`src/rtl/register_pipe.sv`:
```
// register_pipe: WIDTH-bit, DEPTH-stage pipeline register chain with a
// valid/ready handshake on both sides.
//
// Every stage advances on its own. A word moves forward whenever the stage
// ahead is empty or is emptying on the same edge. Bubbles therefore collapse,
// and the chain holds up to DEPTH words while the consumer stalls.
//
// Ports
//   clk        clock; all state changes on the rising edge
//   rst        synchronous reset, active-high; clears valids, data <= RESET_VAL
//   flush      synchronous clear of all in-flight words; data registers kept
//   in_valid   producer has a word on in_data
//   in_ready   pipe accepts a word this cycle (low while flush or rst)
//   in_data    producer word
//   out_valid  last stage holds a valid word
//   out_ready  consumer takes out_data this cycle
//   out_data   data register of the last stage
//   occupancy  registered count of valid stages
module register_pipe #(
  parameter int                WIDTH     = 8,
  parameter int                DEPTH     = 4,
  parameter logic [WIDTH-1:0]  RESET_VAL = '0,
  localparam int               OCC_W     = $clog2(DEPTH + 1)
) (
  input  logic             clk,
  input  logic             rst,
  input  logic             flush,
  input  logic             in_valid,
  output logic             in_ready,
  input  logic [WIDTH-1:0] in_data,
  output logic             out_valid,
  input  logic             out_ready,
  output logic [WIDTH-1:0] out_data,
  output logic [OCC_W-1:0] occupancy
);

  logic [DEPTH-1:0] valid_q;
  logic [DEPTH-1:0] valid_d;
  logic [DEPTH-1:0] enter;
  logic [DEPTH-1:0] leave;
  logic [WIDTH-1:0] data_q [DEPTH];
  logic [OCC_W-1:0] occ_q;
  logic [OCC_W-1:0] occ_d;

  always_comb begin
    // Readiness chain: rdy[i] means stage i can take a word this edge.
    // rdy[DEPTH] stands for the consumer, which keeps the chain uniform.
    // Kept local so the chain is evaluated as ordered statements.
    logic [DEPTH:0] rdy;
    rdy        = '0;
    rdy[DEPTH] = out_ready;
    for (int i = DEPTH - 1; i >= 0; i--) begin
      rdy[i] = !valid_q[i] | rdy[i+1];
    end

    in_ready = rdy[0] & !flush & !rst;

    leave = '0;
    for (int i = 0; i < DEPTH; i++) begin
      leave[i] = valid_q[i] & rdy[i+1];
    end

    enter    = '0;
    enter[0] = in_valid & in_ready;
    for (int i = 1; i < DEPTH; i++) begin
      enter[i] = leave[i-1];
    end

    // A stage that is refilled on the same edge it drains stays valid.
    valid_d = (valid_q & ~leave) | enter;

    occ_d = '0;
    for (int i = 0; i < DEPTH; i++) begin
      occ_d = occ_d + OCC_W'(valid_d[i]);
    end
  end

  always_ff @(posedge clk) begin
    if (rst) begin
      valid_q <= '0;
      occ_q   <= '0;
      for (int i = 0; i < DEPTH; i++) begin
        data_q[i] <= RESET_VAL;
      end
    end else if (flush) begin
      // Data registers are left alone. out_data keeps showing the last word.
      valid_q <= '0;
      occ_q   <= '0;
    end else begin
      valid_q <= valid_d;
      occ_q   <= occ_d;
      if (enter[0]) begin
        data_q[0] <= in_data;
      end
      for (int i = 1; i < DEPTH; i++) begin
        if (enter[i]) begin
          data_q[i] <= data_q[i-1];
        end
      end
    end
  end

  assign out_valid = valid_q[DEPTH-1];
  assign out_data  = data_q[DEPTH-1];
  assign occupancy = occ_q;

endmodule

```
`config.mk`:
```
export PLATFORM = asap7
export DESIGN_NAME = register_pipe
export DESIGN_NICKNAME = d
export VERILOG_FILES = /design/src/rtl/register_pipe.sv
export SDC_FILE = /design/constraint.sdc
export NUM_CORES = 1
export LEC_CHECK = 0
export BUFFER_PORTS_ARGS = -buffer_cell BUFx2_ASAP7_75t_R
export CAP_MARGIN = 20
export CORE_MARGIN = 2
export CORE_UTILIZATION = 55
export CORNER = WC
export DETAILED_ROUTE_END_ITERATION = 16
export PLACE_DENSITY = 0.78
export SYNTH_ARGS = -nofsm -noshare
export SYNTH_HDL_FRONTEND = slang
export SYNTH_SLANG_ARGS = --single-unit
```
`constraint.sdc`:
```
# times in ps, capacitances in fF
create_clock -name clk -period 1050 [get_ports clk]
set_input_delay 105 -clock clk [delete_from_list [all_inputs] [get_ports clk]]
set_output_delay 105 -clock clk [all_outputs]
set_load 0.5 [all_outputs]
```
==> flow_summary.ini <==
[job]
maxCapViolations = 0

[global_routing]
grt_max_degree = 35
grt_first_pass_wirelength_um = 719
use_m2_pct = 9.21
grt_pass1_vias = 1577
grt-busiest-layer = M2
track_usage_pct = 4.49
grt-ovfl-total = 0
use_m4_pct = 2.49
grt.m3_usage_pct = 8.92

[logic_synthesis]
syn_avg_cell_area_um2 = 0.143
synth-seq-cells = 39
synth_nets = 197
ys_types = 24
ys_warn_count = 1
postSynthCellCount = 183
seq_area_frac_synth_pct = 43.4
netlist_area_um2 = 26.2

[sta]
period_needed_ps = 591
finalSetupViolCount = 0
tightestPinTransition_ps = 222
finalCritPeriodShare_pct = 56.3
finalSetupTns_ps = 0
finalClockSkew_ps = 7.34
fmax_mhz = 1690
max_slew_margin_pct = 30.7
hold_viol = 0
finalWorstSetupSlack_ps = 459
hold-worst-slack_ps = 81.5
rsz0062_at_grt = false
slew_viol_final = 0

[cells_and_area]
fin_cells = 251
layout-drive-gt1-share_pct = 33.0
nets = 216
insertedDiodeCount = 0
final_common_cell = DFFHQNx1
syn_to_final_growth_pct = 10.5
mostFrequentLayoutCells = DFFHQNx1 (39), BUFx2 (31), INVx1 (23)
fill_cells = 240

[cts]
cts_resized = 0
cts_inserted_buffers = 5
clk_latency_ps = 79
hold_buffers = 0
cts_max_level = 2
path_clk_slew_ps = 53
clock_sinks = 39
clockBufferDepth = 2
cts_tree = built
cts_root_buf = BUFx2
cts_setup_buffers = 0

[floorplanning]
core_area_um2 = 44.1
core.rowCount = 24
die_h_um = 10.9
start_util_pct = 59.4
die_x_um = 10.9
ioPinCount = 26
dieArea_um2 = 119

[critical_path]
required_ps = 1129
crit_path_max_fanout = 14
critPathKind = reg -> reg
cp-start-kind = register
crit_arrival_ps = 670
critPathCaptureType = register

[min_path]
hold_class = in -> reg

[routing]
drt_iter0_drc = 13
antenna_left = 0
wire_per_inst_um = 1.62
routed_wl_um = 407
drc_errors = 0
vias = 1585
drt-pass1-iter-count = 2
viasPerCell = 6.31

[place]
post-place-ws_ps = 428
place_inst = 243
io_buffers = 25
globalplace.congestion = 0.504
dpl.hpwl_um = 316

[run_status]
outcome = finished, final reports clean

[power]
ir_drop_mv = 0.561
power_density_mw_per_mm2 = 2030
p_leak_nw = 355
cell type report:
type	count	area [um^2]	area share [%]
timing repair buffer	25	1.82	6.30
inverter	23	1.01	3.48
tap	48	1.40	4.84
sequential	39	11.4	39.3
multi-input combinational	108	12.7	43.7
clock buffer	8	0.671	2.32
path summary, 6_finish.rpt:
kind	endpoint	start	depth (start not counted)	slack, ps
worst min register to register	data_q[0][5]	data_q[0][5]	1	84
worst min-delay path	valid_q[0]	in_valid	2	82
worst max-delay path	occupancy[0]	valid_q[2]	7	459
worst max register to register	occupancy[0]	valid_q[2]	7	459
stage by stage:
| step | util, % | instance area (um^2) | total power [mW] |
|---|---|---|---|
| after floorplan | - | 26.2 | 0.0414 |
| after global placement | 64.1 | 28.3 | 0.0421 |
| after detailed placement | 64.1 | 28.3 | 0.0422 |
| after CTS | 65.6 | 28.9 | 0.0587 |
| after global routing | 65.6 | 28.9 | 0.0600 |
| final | 65.6 | 28.9 | 0.0586 |
synth_stat cells:
library cell,n,area [um^2]
BUFx3,4,0.350
AND4x2,8,0.933
BUFx2,7,0.510
OAI21x1,18,2.10
FAx1,1,0.204
NOR3x1,3,0.481
AO21x1,1,0.0875
AND2x2,4,0.350
OA31x2,1,0.219
OR2x2,17,1.49
BUFx6f,2,0.292
OR5x1,1,0.117
AND3x1,10,0.875
OR3x1,1,0.0875
DFFHQNx1,39,11.4
AOI211x1,16,2.80
OR4x1,16,1.63
NOR2x1,5,0.437
OR4x2,1,0.117
NAND3x2,1,0.292
NAND2x1,2,0.175
OA21x2,1,0.102
INVx1,23,1.01
XNOR2x2,1,0.160
power breakdown:
part           switching (mW)  leakage, nW  internal [mW]
Combinational         0.00253          245        0.00183
Sequential           0.000607          101         0.0354
Clock                  0.0107         9.43        0.00721
critical path: stages (launching register included):
cell,delay [ps]
DFFHQNx1,154
OR4x2,117
NOR2x1,29
AO21x1,38
FAx1,117
INVx1,44
XNOR2x2,62
AND2x2,29
state kept, by name, indices dropped and copies added (netlist names):
name	cells
data_q	32
occupancy	3
valid_q	4
routing by layer:
layer	wire [um]	vias up
M7	0	-
M6	0	0
M5	8	0
M4	32	16
M3	201	70
M2	164	830
M1	-	669
kinds of logic after synthesis:
family / Yosys count / share of synthesized area [%]
compound gates: 37 / 20.3
buf+inv: 36 / 8.24
simple gates: 69 / 26.7
xor+xnor: 1 / 0.612
fa+ha+maj: 1 / 0.780
flops: 39 / 43.4
Power figures use the tool's default switching activity.
